### config.mk
export PLATFORM = asap7
export DESIGN_NAME = button_event_fifo
export DESIGN_NICKNAME = d
export VERILOG_FILES = /design/src/rtl/button_event_fifo.sv
export SDC_FILE = /design/constraint.sdc
export NUM_CORES = 1
export LEC_CHECK = 0
export BUFFER_PORTS_ARGS = -buffer_cell BUFx2_ASAP7_75t_R
export CAP_MARGIN = 5
export CELL_PAD_IN_SITES_DETAIL_PLACEMENT = 0
export CELL_PAD_IN_SITES_GLOBAL_PLACEMENT = 1
export CORE_MARGIN = 2
export CORE_UTILIZATION = 35
export CORNER = BC
export DETAILED_ROUTE_END_ITERATION = 10
export PLACE_DENSITY = 0.74
export SLEW_MARGIN = 30
export SYNTH_ARGS = -nofsm -noshare
export SYNTH_HDL_FRONTEND = slang
export SYNTH_SLANG_ARGS = --single-unit
### constraint.sdc
# times in ps, capacitances in fF
create_clock -name clk -period 220 [get_ports clk]
set_input_delay 22 -clock clk [delete_from_list [all_inputs] [get_ports clk]]
set_output_delay 22 -clock clk [all_outputs]
set_load 1 [all_outputs]
### src/rtl/button_event_fifo.sv
// Turns debounced button levels into press (and optionally release) events queued in a show-ahead FIFO.
// Define BTN_EVT_RELEASE_EN to also queue release events (type bit 0).
module button_event_fifo #(
    parameter int unsigned NUM_BUTTONS = 4,
    parameter int unsigned DEPTH       = 8,
    localparam int unsigned IDX_W      = $clog2(NUM_BUTTONS),
    localparam int unsigned EVT_W      = IDX_W + 1,
    localparam int unsigned CNT_W      = $clog2(DEPTH + 1)
) (
    input  logic                   clk,
    input  logic                   reset,
    input  logic [NUM_BUTTONS-1:0] buttons,
    input  logic                   pop,
    output logic                   evt_valid,
    output logic [EVT_W-1:0]       evt_data,
    output logic [CNT_W-1:0]       evt_count,
    output logic                   overflow,
    input  logic                   clear_ovf
);

    localparam int unsigned PTR_W = $clog2(DEPTH);

    logic [NUM_BUTTONS-1:0] prev_q;
    logic [NUM_BUTTONS-1:0] press_pend_q, press_pend_d;
    logic [PTR_W-1:0]       wr_ptr_q, wr_ptr_d;
    logic [PTR_W-1:0]       rd_ptr_q, rd_ptr_d;
    logic [CNT_W-1:0]       count_q, count_d;
    logic                   ovf_q, ovf_d;
    logic [EVT_W-1:0]       mem_q [DEPTH];

    logic [NUM_BUTTONS-1:0] press_edge;
    logic [NUM_BUTTONS-1:0] press_clr;
    logic [NUM_BUTTONS-1:0] grant_onehot;
    logic                   grant_valid;
    logic                   grant_type;
    logic [IDX_W-1:0]       grant_idx;
    logic                   full;
    logic                   pop_eff;
    logic                   push;
    logic                   ovf_set;

`ifdef BTN_EVT_RELEASE_EN
    logic [NUM_BUTTONS-1:0] rel_pend_q, rel_pend_d;
    logic [NUM_BUTTONS-1:0] rel_edge;
    logic [NUM_BUTTONS-1:0] rel_clr;
`endif

    assign press_edge = buttons & ~prev_q;
`ifdef BTN_EVT_RELEASE_EN
    assign rel_edge   = ~buttons & prev_q;
`endif

    assign full    = (count_q == CNT_W'(DEPTH));
    assign pop_eff = pop && (count_q != '0);

    // Lowest index wins; at one index a pending press beats a pending release.
    always_comb begin
        grant_valid = 1'b0;
        grant_type  = 1'b1;
        grant_idx   = '0;
        for (int unsigned i = 0; i < NUM_BUTTONS; i++) begin
            if (!grant_valid && press_pend_q[i]) begin
                grant_valid = 1'b1;
                grant_type  = 1'b1;
                grant_idx   = IDX_W'(i);
            end
`ifdef BTN_EVT_RELEASE_EN
            else if (!grant_valid && rel_pend_q[i]) begin
                grant_valid = 1'b1;
                grant_type  = 1'b0;
                grant_idx   = IDX_W'(i);
            end
`endif
        end
    end

    assign push         = grant_valid && (!full || pop_eff);
    assign grant_onehot = NUM_BUTTONS'(1) << grant_idx;

    always_comb begin
        press_clr    = (push && grant_type) ? grant_onehot : '0;
        press_pend_d = (press_pend_q & ~press_clr) | press_edge;
        ovf_set      = |(press_edge & press_pend_q & ~press_clr);
`ifdef BTN_EVT_RELEASE_EN
        rel_clr      = (push && !grant_type) ? grant_onehot : '0;
        rel_pend_d   = (rel_pend_q & ~rel_clr) | rel_edge;
        ovf_set      = ovf_set | (|(rel_edge & rel_pend_q & ~rel_clr));
`endif
        ovf_d        = ovf_set ? 1'b1 : (clear_ovf ? 1'b0 : ovf_q);
        wr_ptr_d     = push    ? wr_ptr_q + PTR_W'(1) : wr_ptr_q;
        rd_ptr_d     = pop_eff ? rd_ptr_q + PTR_W'(1) : rd_ptr_q;
        count_d      = count_q + CNT_W'(push) - CNT_W'(pop_eff);
    end

    always_ff @(posedge clk or negedge reset) begin
        if (!reset) begin
            prev_q       <= '0;
            press_pend_q <= '0;
            wr_ptr_q     <= '0;
            rd_ptr_q     <= '0;
            count_q      <= '0;
            ovf_q        <= 1'b0;
        end else begin
            prev_q       <= buttons;
            press_pend_q <= press_pend_d;
            wr_ptr_q     <= wr_ptr_d;
            rd_ptr_q     <= rd_ptr_d;
            count_q      <= count_d;
            ovf_q        <= ovf_d;
        end
    end

`ifdef BTN_EVT_RELEASE_EN
    always_ff @(posedge clk or negedge reset) begin
        if (!reset) begin
            rel_pend_q <= '0;
        end else begin
            rel_pend_q <= rel_pend_d;
        end
    end
`endif

    // Storage needs no reset: evt_data is masked while the FIFO is empty.
    always_ff @(posedge clk) begin
        if (push) begin
            mem_q[wr_ptr_q] <= {grant_type, grant_idx};
        end
    end

    assign evt_valid = (count_q != '0);
    assign evt_data  = evt_valid ? mem_q[rd_ptr_q] : '0;
    assign evt_count = count_q;
    assign overflow  = ovf_q;

endmodule

# Word level (Yosys, flattened, before mapping)
# Memories as Yosys holds them, arrays and structs flattened.
# Cells that the tools add are included.
[op_classes] add_sub_neg=4 n_eq_ne=1 shift=1 mux=13 bitwise=7 n_reduce_logical=13
[ops] op="4-bit AND" count=4
[ops] op="1-bit 2-to-1 mux" count=9
[ops] op="4-bit NOT" count=2
[ops] op="3-bit by 1-bit adder with 3-bit output, second input constant" count=2
[ops] op="1-bit logical AND" count=5
[ops] op="4-bit by 1-bit adder with 4-bit output" count=1
[ops] op="4-bit == test, second input constant" count=1
[ops] op="1-bit logical NOT" count=4
[ops] op="2-bit 2-to-1 mux" count=2
[ops] op="4-bit 2-to-1 mux" count=1
[ops] op="4-bit OR" count=1
[ops] op="4-bit nonzero test" count=1
[ops] op="4-bit OR reduction" count=1
[ops] op="1-bit by 2-bit << shifter with 4-bit output, first input constant" count=1
[ops] op="4-bit by 1-bit subtractor with 4-bit output" count=1
[ops] op="3-bit 2-to-1 mux" count=1
[ops] op="2-bit nonzero test" count=1
[ops] op="1-bit logical OR" count=1
[word_totals] ff_bits=19 ramBits=16 inputBits=8 out_inout_bits=9 mem_count=1
[mem_list] name="mem_q" depth=8 width=2 read_ports=1 rd_ports_with_merged_regs=0 write_ports=1 line_no="29" text="logic [EVT_W-1:0] mem_q [DEPTH];"

# Logic depth before layout (Yosys ltp)
# Gate-level depths: netlist (run 1).
[logic_depth] word_depth=16 ltp_mapped=9 depth_no_buf=6

# Worst setup path after synthesis (run 1)
# Ideal clock, no wire load.
[synth_path] path_kind="register -> register" startpoint="register press_pend_q[3]" endpoint="register count_q[2], in the netlist evt_count[2]" setup_ps=14.7 t_arrival_ps=199.4 required_ps=205.3 setup_slack_ps=5.9 stages_incl_launch_ff=9 cell_sequence="DFFASRHQNx1 -> AND4x2 -> BUFx6f -> OA211x2 -> BUFx6f -> AO21x2 -> NAND2x1 -> FAx1 -> XNOR2x2"
[synth_between] elab_chain_cells=5
[synth_lines] element="start: declaration" line_no="24" text="logic [NUM_BUTTONS-1:0] press_pend_q, press_pend_d;"
[synth_lines] element="start signal: assignment" line_no="105" text="press_pend_q <= press_pend_d;"
[synth_lines] element="1-bit logical AND" line_no="62" text="if (!grant_valid && press_pend_q[i]) begin"
[synth_lines] element="1-bit 2-to-1 mux" line_no="62"
[synth_lines] element="1-bit logical AND" line_no="77" text="assign push = grant_valid && (!full || pop_eff);"
[synth_lines] element="4-bit by 1-bit adder with 4-bit output" line_no="92" text="count_d = count_q + CNT_W'(push) - CNT_W'(pop_eff);"
[synth_lines] element="4-bit by 1-bit subtractor with 4-bit output" line_no="92"
[synth_lines] element="named net count_d[2]" line_no="27" text="logic [CNT_W-1:0] count_q, count_d;"
[synth_lines] element="end signal: assignment" line_no="108" text="count_q <= count_d;"
[synth_lines] element="end: declaration" line_no="27"
# The timed path passes the listed nets, and every way through them passes these cells.
# A chain may end at the register's enable or synchronous reset.

# Final worst setup path (run 1)
[layout_path] startpoint="register rd_ptr_q[0]" endpoint="output evt_data[0]"
[layout_between] elab_chain_cells=2
[layout_lines] element="start: declaration" line_no="26" text="logic [PTR_W-1:0] rd_ptr_q, rd_ptr_d;"
[layout_lines] element="start signal: assignment" line_no="107" text="rd_ptr_q <= rd_ptr_d;"
[layout_lines] element="memory read 8 x 2 bit"
[layout_lines] element="3-bit 2-to-1 mux" line_no="131" text="assign evt_data = evt_valid ? mem_q[rd_ptr_q] : '0;"
[layout_lines] element="end: declaration" line_no="15" text="output logic [EVT_W-1:0] evt_data,"
# No other way between the ends.

==> results of run 1 <==
stage by stage:
step / utilization, % / hold slack (ps)
CTS: 44.24 / 3.114
global route: 44.44 / 2.078
floorplan: - / 5.097
detailed placement: 41.70 / 24.49
global placement: 41.70 / 24.33
finish: 44.44 / 2.790
critical path: stages (launching register included):
cell and delay (ps):
DFFASRHQNx1 46, BUFx6f 21, NAND2x1 8, OA211x2 25, OR3x1 21, AND3x1 12
BUFx2 13
power groups by stage:
stage / combinational [mW] / sequential (mW) / clock, mW
final: 0.676 / 0.481 / 0.161
after global routing: 0.713 / 0.489 / 0.171
after CTS: 0.670 / 0.482 / 0.162
after detailed placement: 0.633 / 0.506 / 0
after global placement: 0.632 / 0.504 / 0
after floorplan: 0.570 / 0.476 / 0
cell families after synthesis:
kind of cell / after synthesis / share of synthesized area (%)
other: 1 / 0.1619
buffers and inverters: 35 / 8.095
adder cells (fa/ha/maj): 1 / 0.7555
AO/OA/AOI/OAI: 50 / 21.32
flip-flops: 35 / 43.93
XOR/XNOR: 8 / 4.803
AND/OR/NAND/NOR: 62 / 20.94
layout make-up:
type                    count  area [µm²]  share of cell area [%]
clock buffers               8      0.7873                   2.435
repair buffers             39       3.076                   9.513
tie cells                  19      0.8311                   2.570
well taps                  62       1.808                   5.591
multi-input cells         121       12.92                   39.95
inverters                  24       1.050                   3.246
flip-flops and latches     35       11.87                   36.70
flip-flops by register name (all words and copies together) (netlist names):
register      count
overflow          1
rd_ptr_q          3
press_pend_q      4
mem_q            16
prev_q            4
evt_count         4
wr_ptr_q          3
cells in the final DEF (no fill, tap or decap), types with 5 or more instances in the layout:
master	n
BUFx2	33
INVx1	24
NAND2x1	21
DFFASRHQNx1	19
TIEHIx1	19
DFFHQNx1	16
AND3x1	12
OR3x1	11
BUFx3	11
OAI21x1	10
AOI21x1	10
OA211x2	9
AO21x1	8
NOR2x1	5
XNOR2x2	5
AND2x2	5
worst paths after layout:
check | endpoint | slack (ps) | cells after the start
min in group clk | prev_q[3] | 4 | 3
worst min register to register | mem_q[7][1] | 36 | 1
worst max-delay path | evt_data[0] | 9 | 6
worst min-delay path | press_pend_q[3] | 3 | 3
worst max register to register | evt_count[2] | 22 | 6
max in group asynchronous | wr_ptr_q[1] | 176 | 4
per-layer routing:
| metal | GRT usage, % | vias to the layer above |
|---|---|---|
| M7 | 0 | - |
| M6 | 0 | 0 |
| M5 | 0.8906 | 0 |
| M4 | 1.932 | 10 |
| M3 | 7.314 | 74 |
| M2 | 8.161 | 995 |
| M1 | - | 728 |
repair_timing:
action,in CTS,in global routing
endpoints found under the setup margin,2,2
gates resized for setup,0,3
endpoints found under the hold margin,27,0
hold buffers,11,0
setup buffers,3,1
==> impl_metrics.csv, run 1 <==
group,metric,value,unit
global_route,grt_pass1_wl,803,µm
logic_synthesis,synth_flop_cell,"DFFASRHQNx1",
outcome,status,"complete, no violations",
route,wl_m4,42,µm
layout,diodes,0,
sta,timing.final.crit_period,211.2,ps
sta,rsz0062_at_grt,"false",
route,wl_per_cell,1.562,µm
critical_path,arrival,189,ps
sta,setup_violations,0,
sta,relSlewSlack,77.66,%
floorplanning,die_w,12.79,µm
worst_hold_path,hold_path_class,"in -> async",
route,drt-total-wl,481,µm
route,dr.pass1.iters,3,
pwr,clockPowerShare,12.2,%
clock_network,cts_tree,"done",
placement,dp_hpwl,372.8,µm
clock_network,clkSinkCount,35,
pwr,p_comb_share,51.3,%
pwr,total_power,1.318,mW
clock_network,clock_path_buffers,2,
pwr,vdd_ir_drop_max,6.919,mV
logic_synthesis,synth.most_common_cell,"INVx1",
route,drt-vias-per-instance,5.867,
route,dr_wl_m3,229,µm
layout,layout.cells.non_filler,308,
layout,fillers,382,
route,drt_iter0_markers,82,
critical_path,worstSetupStartpointType,"flop",
clock_network,clk_latency,39,ps
route,drc,0,
logic_synthesis,ys_async_sr_fraction,54.29,%
logic_synthesis,netlist.top_cell.by_area,"DFFASRHQNx1",
pwr,swShare,37.22,%
logic_synthesis,synth_area,27.02,µm²
placement,place_inst,285,
logic_synthesis,ys_top_cells_by_area,"DFFASRHQNx1 (27%), DFFHQNx1 (17%), NAND2x1 (6.8%)",
logic_synthesis,ys_seq_area_share,43.93,%
global_route,grtUsageTotal,3.754,%
pwr,switchingPower,0.4905,mW
critical_path,crit_start,"rd_ptr_q[0]",
global_route,first_global_vias,1722,
floorplanning,coreArea,72.77,µm²
critical_path,crit_required,198,ps
sta,period_share,95.99,%
sta,fin_skew,4.614,ps
layout,final_area,32.34,µm²
logic_synthesis,synthTopCellsByCount,"INVx1 (24), NAND2x1 (21), DFFASRHQNx1 (19), DFFHQNx1 (16), AND3x1 (12)",
logic_synthesis,yosysTopAreaCellShare,26.66,%
clock_network,cts_max_level,2,
floorplanning,start_util,37.13,%
sta,finalHoldViolCount,0,
logic_synthesis,ys_ff_latch,35,
critical_path,critPathKind,"reg -> out",
sta,final_max_slew_viol_count,0,
critical_path,cp_max_fo,19,
floorplanning,rows,31,
floorplanning,num_io_pins,17,
placement,place_ws,25.51,ps
route,m2Wirelength,200,µm
pwr,p_seq_share,36.5,%
clock_network,root_buffer,"BUFx2",
run,maxCapViolCount,0,
pwr,p_leak,16.82,nW
sta,clock.fmax,4.735,GHz
route,top_layer_used,"M5",
logic_synthesis,syn-mean-instance-area,0.1407,µm²
logic_synthesis,ys_warn_count,1,
floorplanning,die_h,12.79,µm
critical_path,rr_startpoint,"press_pend_q[2]",
layout,drive_above_1_share,32.11,%
placement,port_buffers,16,
logic_synthesis,netlist_instances,192,
placement,place_area,30.34,µm²
floorplanning,fp.dieArea,163.5,µm²
logic_synthesis,synthDistinctLibCells,31,
global_route,gr-total-overflow,0,
sta,worst_slack,8.814,ps
pwr,power.density,40740,nW/µm²
clock_network,clkTransAtPathRegs,26,ps
clock_network,cts_made_buffers,5,
sta,worstMarginPinSlew,71.49,ps
layout,nNetsFinal,254,
pwr,internal_power,0.8272,mW
placement,globalplace.congestion,0.5593,
layout,areaGrowthSynthToFinish,19.70,%
route,ant_nets,0,
route,via_count,1807,
critical_path,critPathCaptureType,"output port",
global_route,grt_max_degree,20,
sta,fin_tns_setup,0,ps
(Power assumes the default switching activity.)
==> run 2, diff against run 1 <==
--- a/config.mk
+++ b/config.mk
@@ -7,13 +7,11 @@
 export LEC_CHECK = 0
 export BUFFER_PORTS_ARGS = -buffer_cell BUFx2_ASAP7_75t_R
 export CAP_MARGIN = 5
-export CELL_PAD_IN_SITES_DETAIL_PLACEMENT = 0
-export CELL_PAD_IN_SITES_GLOBAL_PLACEMENT = 1
 export CORE_MARGIN = 2
 export CORE_UTILIZATION = 35
 export CORNER = BC
 export DETAILED_ROUTE_END_ITERATION = 10
-export PLACE_DENSITY = 0.74
+export PLACE_DENSITY = 0.64
 export SLEW_MARGIN = 30
 export SYNTH_ARGS = -nofsm -noshare
 export SYNTH_HDL_FRONTEND = slang
==> run 2 against run 1 <==
  * Worst setup slack worse by 1.5 ps
  * Hold slack improved by 1.3 ps
  * Core utilization about the same
  * Maximum frequency down 0.70%
  * Die area unchanged
  * Clock power rose by 4%
  * Via count is 0.55% higher
  * Critical path depth unchanged
  * Clock-buffer cell count is the same
  * Sequential share of layout area is essentially flat
  * Critical path type unchanged
==> impl_metrics.csv, run 2 (synthesized netlist as in run 1, its figures left out) <==
group,metric,value,unit
layout,nNetsFinal,254,
global_route,grt_max_degree,20,
floorplanning,start_util,37.13,%
pwr,p_leak,16.82,nW
route,wl_m4,33,µm
sta,fin_skew,4.447,ps
clock_network,clock_path_buffers,2,
global_route,grt_pass1_wl,776,µm
sta,worstMarginPinSlew,68.53,ps
critical_path,cp_max_fo,19,
route,drt_iter0_markers,57,
sta,relSlewSlack,78.59,%
floorplanning,rows,31,
critical_path,worstSetupStartpointType,"flop",
floorplanning,die_h,12.79,µm
global_route,first_global_vias,1704,
pwr,p_seq_share,36.7,%
placement,dp_hpwl,373.3,µm
placement,globalplace.congestion,0.5430,
route,drt-total-wl,474,µm
route,dr_wl_m3,230,µm
critical_path,arrival,191,ps
layout,largest-register,"mem_q",
critical_path,r2r_end,"evt_count[2]",
clock_network,root_buffer,"BUFx2",
floorplanning,die_w,12.79,µm
sta,fin_tns_setup,0,ps
sta,clock.fmax,4.702,GHz
critical_path,critPathCaptureType,"output port",
clock_network,cts_made_buffers,5,
floorplanning,fp.dieArea,163.5,µm²
clock_network,clkSinkCount,35,
clock_network,clk_latency,39,ps
pwr,vdd_ir_drop_max,6.305,mV
placement,place_area,30.43,µm²
sta,finalHoldViolCount,0,
placement,place_inst,286,
route,ant_nets,0,
route,dr.pass1.iters,2,
layout,layout.cells.non_filler,308,
clock_network,cts_max_level,2,
critical_path,rrSetupSlack,21,ps
placement,port_buffers,16,
floorplanning,coreArea,72.77,µm²
layout,areaGrowthSynthToFinish,19.75,%
floorplanning,num_io_pins,17,
layout,final_area,32.35,µm²
sta,final_max_slew_viol_count,0,
route,wl_per_cell,1.539,µm
layout,layout_common_cells,"BUFx2 (34), INVx1 (24), NAND2x1 (21), DFFASRHQNx1 (19), TIEHIx1 (19)",
pwr,clockPowerShare,12.8,%
pwr,switchingPower,0.4875,mW
layout,largest_reg_flops,16,
sta,timing.final.crit_period,212.7,ps
critical_path,critPathKind,"reg -> out",
route,drc,0,
clock_network,cts_tree,"done",
clock_network,clkTransAtPathRegs,26,ps
critical_path,endpoint,"evt_data[1]",
sta,setup_violations,0,
route,m2Wirelength,203,µm
critical_path,crit_start,"rd_ptr_q[0]",
layout,drive_above_1_share,32.11,%
worst_hold_path,worstHoldStart,"buttons[3]",
pwr,p_comb_share,50.5,%
global_route,grtUsageTotal,3.615,%
route,drt-vias-per-instance,5.899,
layout,final_common_cell,"BUFx2",
layout,diodes,0,
critical_path,rr_startpoint,"press_pend_q[2]",
outcome,status,"complete, no violations",
worst_hold_path,hold_path_class,"in -> reg",
critical_path,crit_required,198,ps
pwr,swShare,37.00,%
pwr,internal_power,0.8300,mW
sta,rsz0062_at_grt,"false",
route,via_count,1817,
global_route,gr-total-overflow,0,
sta,period_share,96.67,%
pwr,power.density,40720,nW/µm²
critical_path,reg2reg_depth,6,
pwr,total_power,1.318,mW
run,maxCapViolCount,0,
## run 2: cell count changes in the layout (fill, tap and decap cells not counted)
cell    delta
BUFx2      +1
BUFx3      -1
BUFx6f     -1
BUFx8      +1
## run 2: power groups by stage
stage / sequential (mW) / clock (mW) / combinational (mW)
global placement: 0.499 / 0 / 0.641
CTS: 0.492 / 0.169 / 0.650
finish: 0.484 / 0.168 / 0.665
global route: 0.492 / 0.176 / 0.701
detailed placement: 0.501 / 0 / 0.645
floorplan: 0.476 / 0 / 0.570
## run 2: worst min path at each step
stage                               to  slack (ps)  cells past startpoint
final                        prev_q[3]           4                      3
after global routing         prev_q[3]           3                      3
after CTS                    prev_q[3]           4                      3
after detailed placement     prev_q[3]          24                      1
after global placement       prev_q[3]          24                      1
after floorplan           evt_count[0]           5                      0
## run 2: critical path, stage by stage, from the launching register on
cell and delay [ps]:
DFFASRHQNx1 44, BUFx4f 25, NAND2x1 8, OA211x2 26, OR3x1 20, AND3x1 13
BUFx2 13
## run 2: cell type report
class                           count  area [µm²]
Timing Repair Buffer               39       3.033
Inverter                           24       1.050
Fill cell                         374       40.42
Tie cell                           19      0.8311
Multi-Input combinational cell    121       12.92
Clock buffer                        8      0.8456
Sequential cell                    35       11.87
Tap cell                           62       1.808
## run 2: stage by stage
step                worst slack [ps]  hold slack (ps)  utilization [%]
floorplan                      5.949            5.097                -
detailed placement             25.84            24.45            41.82
global route                  0.7314            2.683            44.46
finish                         7.336            4.078            44.46
CTS                            2.777            3.864            44.18
global placement               26.77            24.21            41.82
## run 2: metal layers
layer / part of all wire [%] / track usage [%] / up-vias
M1: - / - / 728
M2: 43 / 7.901 / 1030
M3: 49 / 7.093 / 51
M4: 7.0 / 1.884 / 8
M5: 1.3 / 0.7175 / 0
M6: 0 / 0 / 0
M7: 0 / 0 / -
## run 2: repair_timing
item | 4_1_cts | 5_1_grt
endpoints found under the hold margin | 27 | 0
gates resized for setup | 0 | 1
hold buffers | 12 | 0
setup endpoints to repair | 0 | 2
setup buffers | 0 | 2
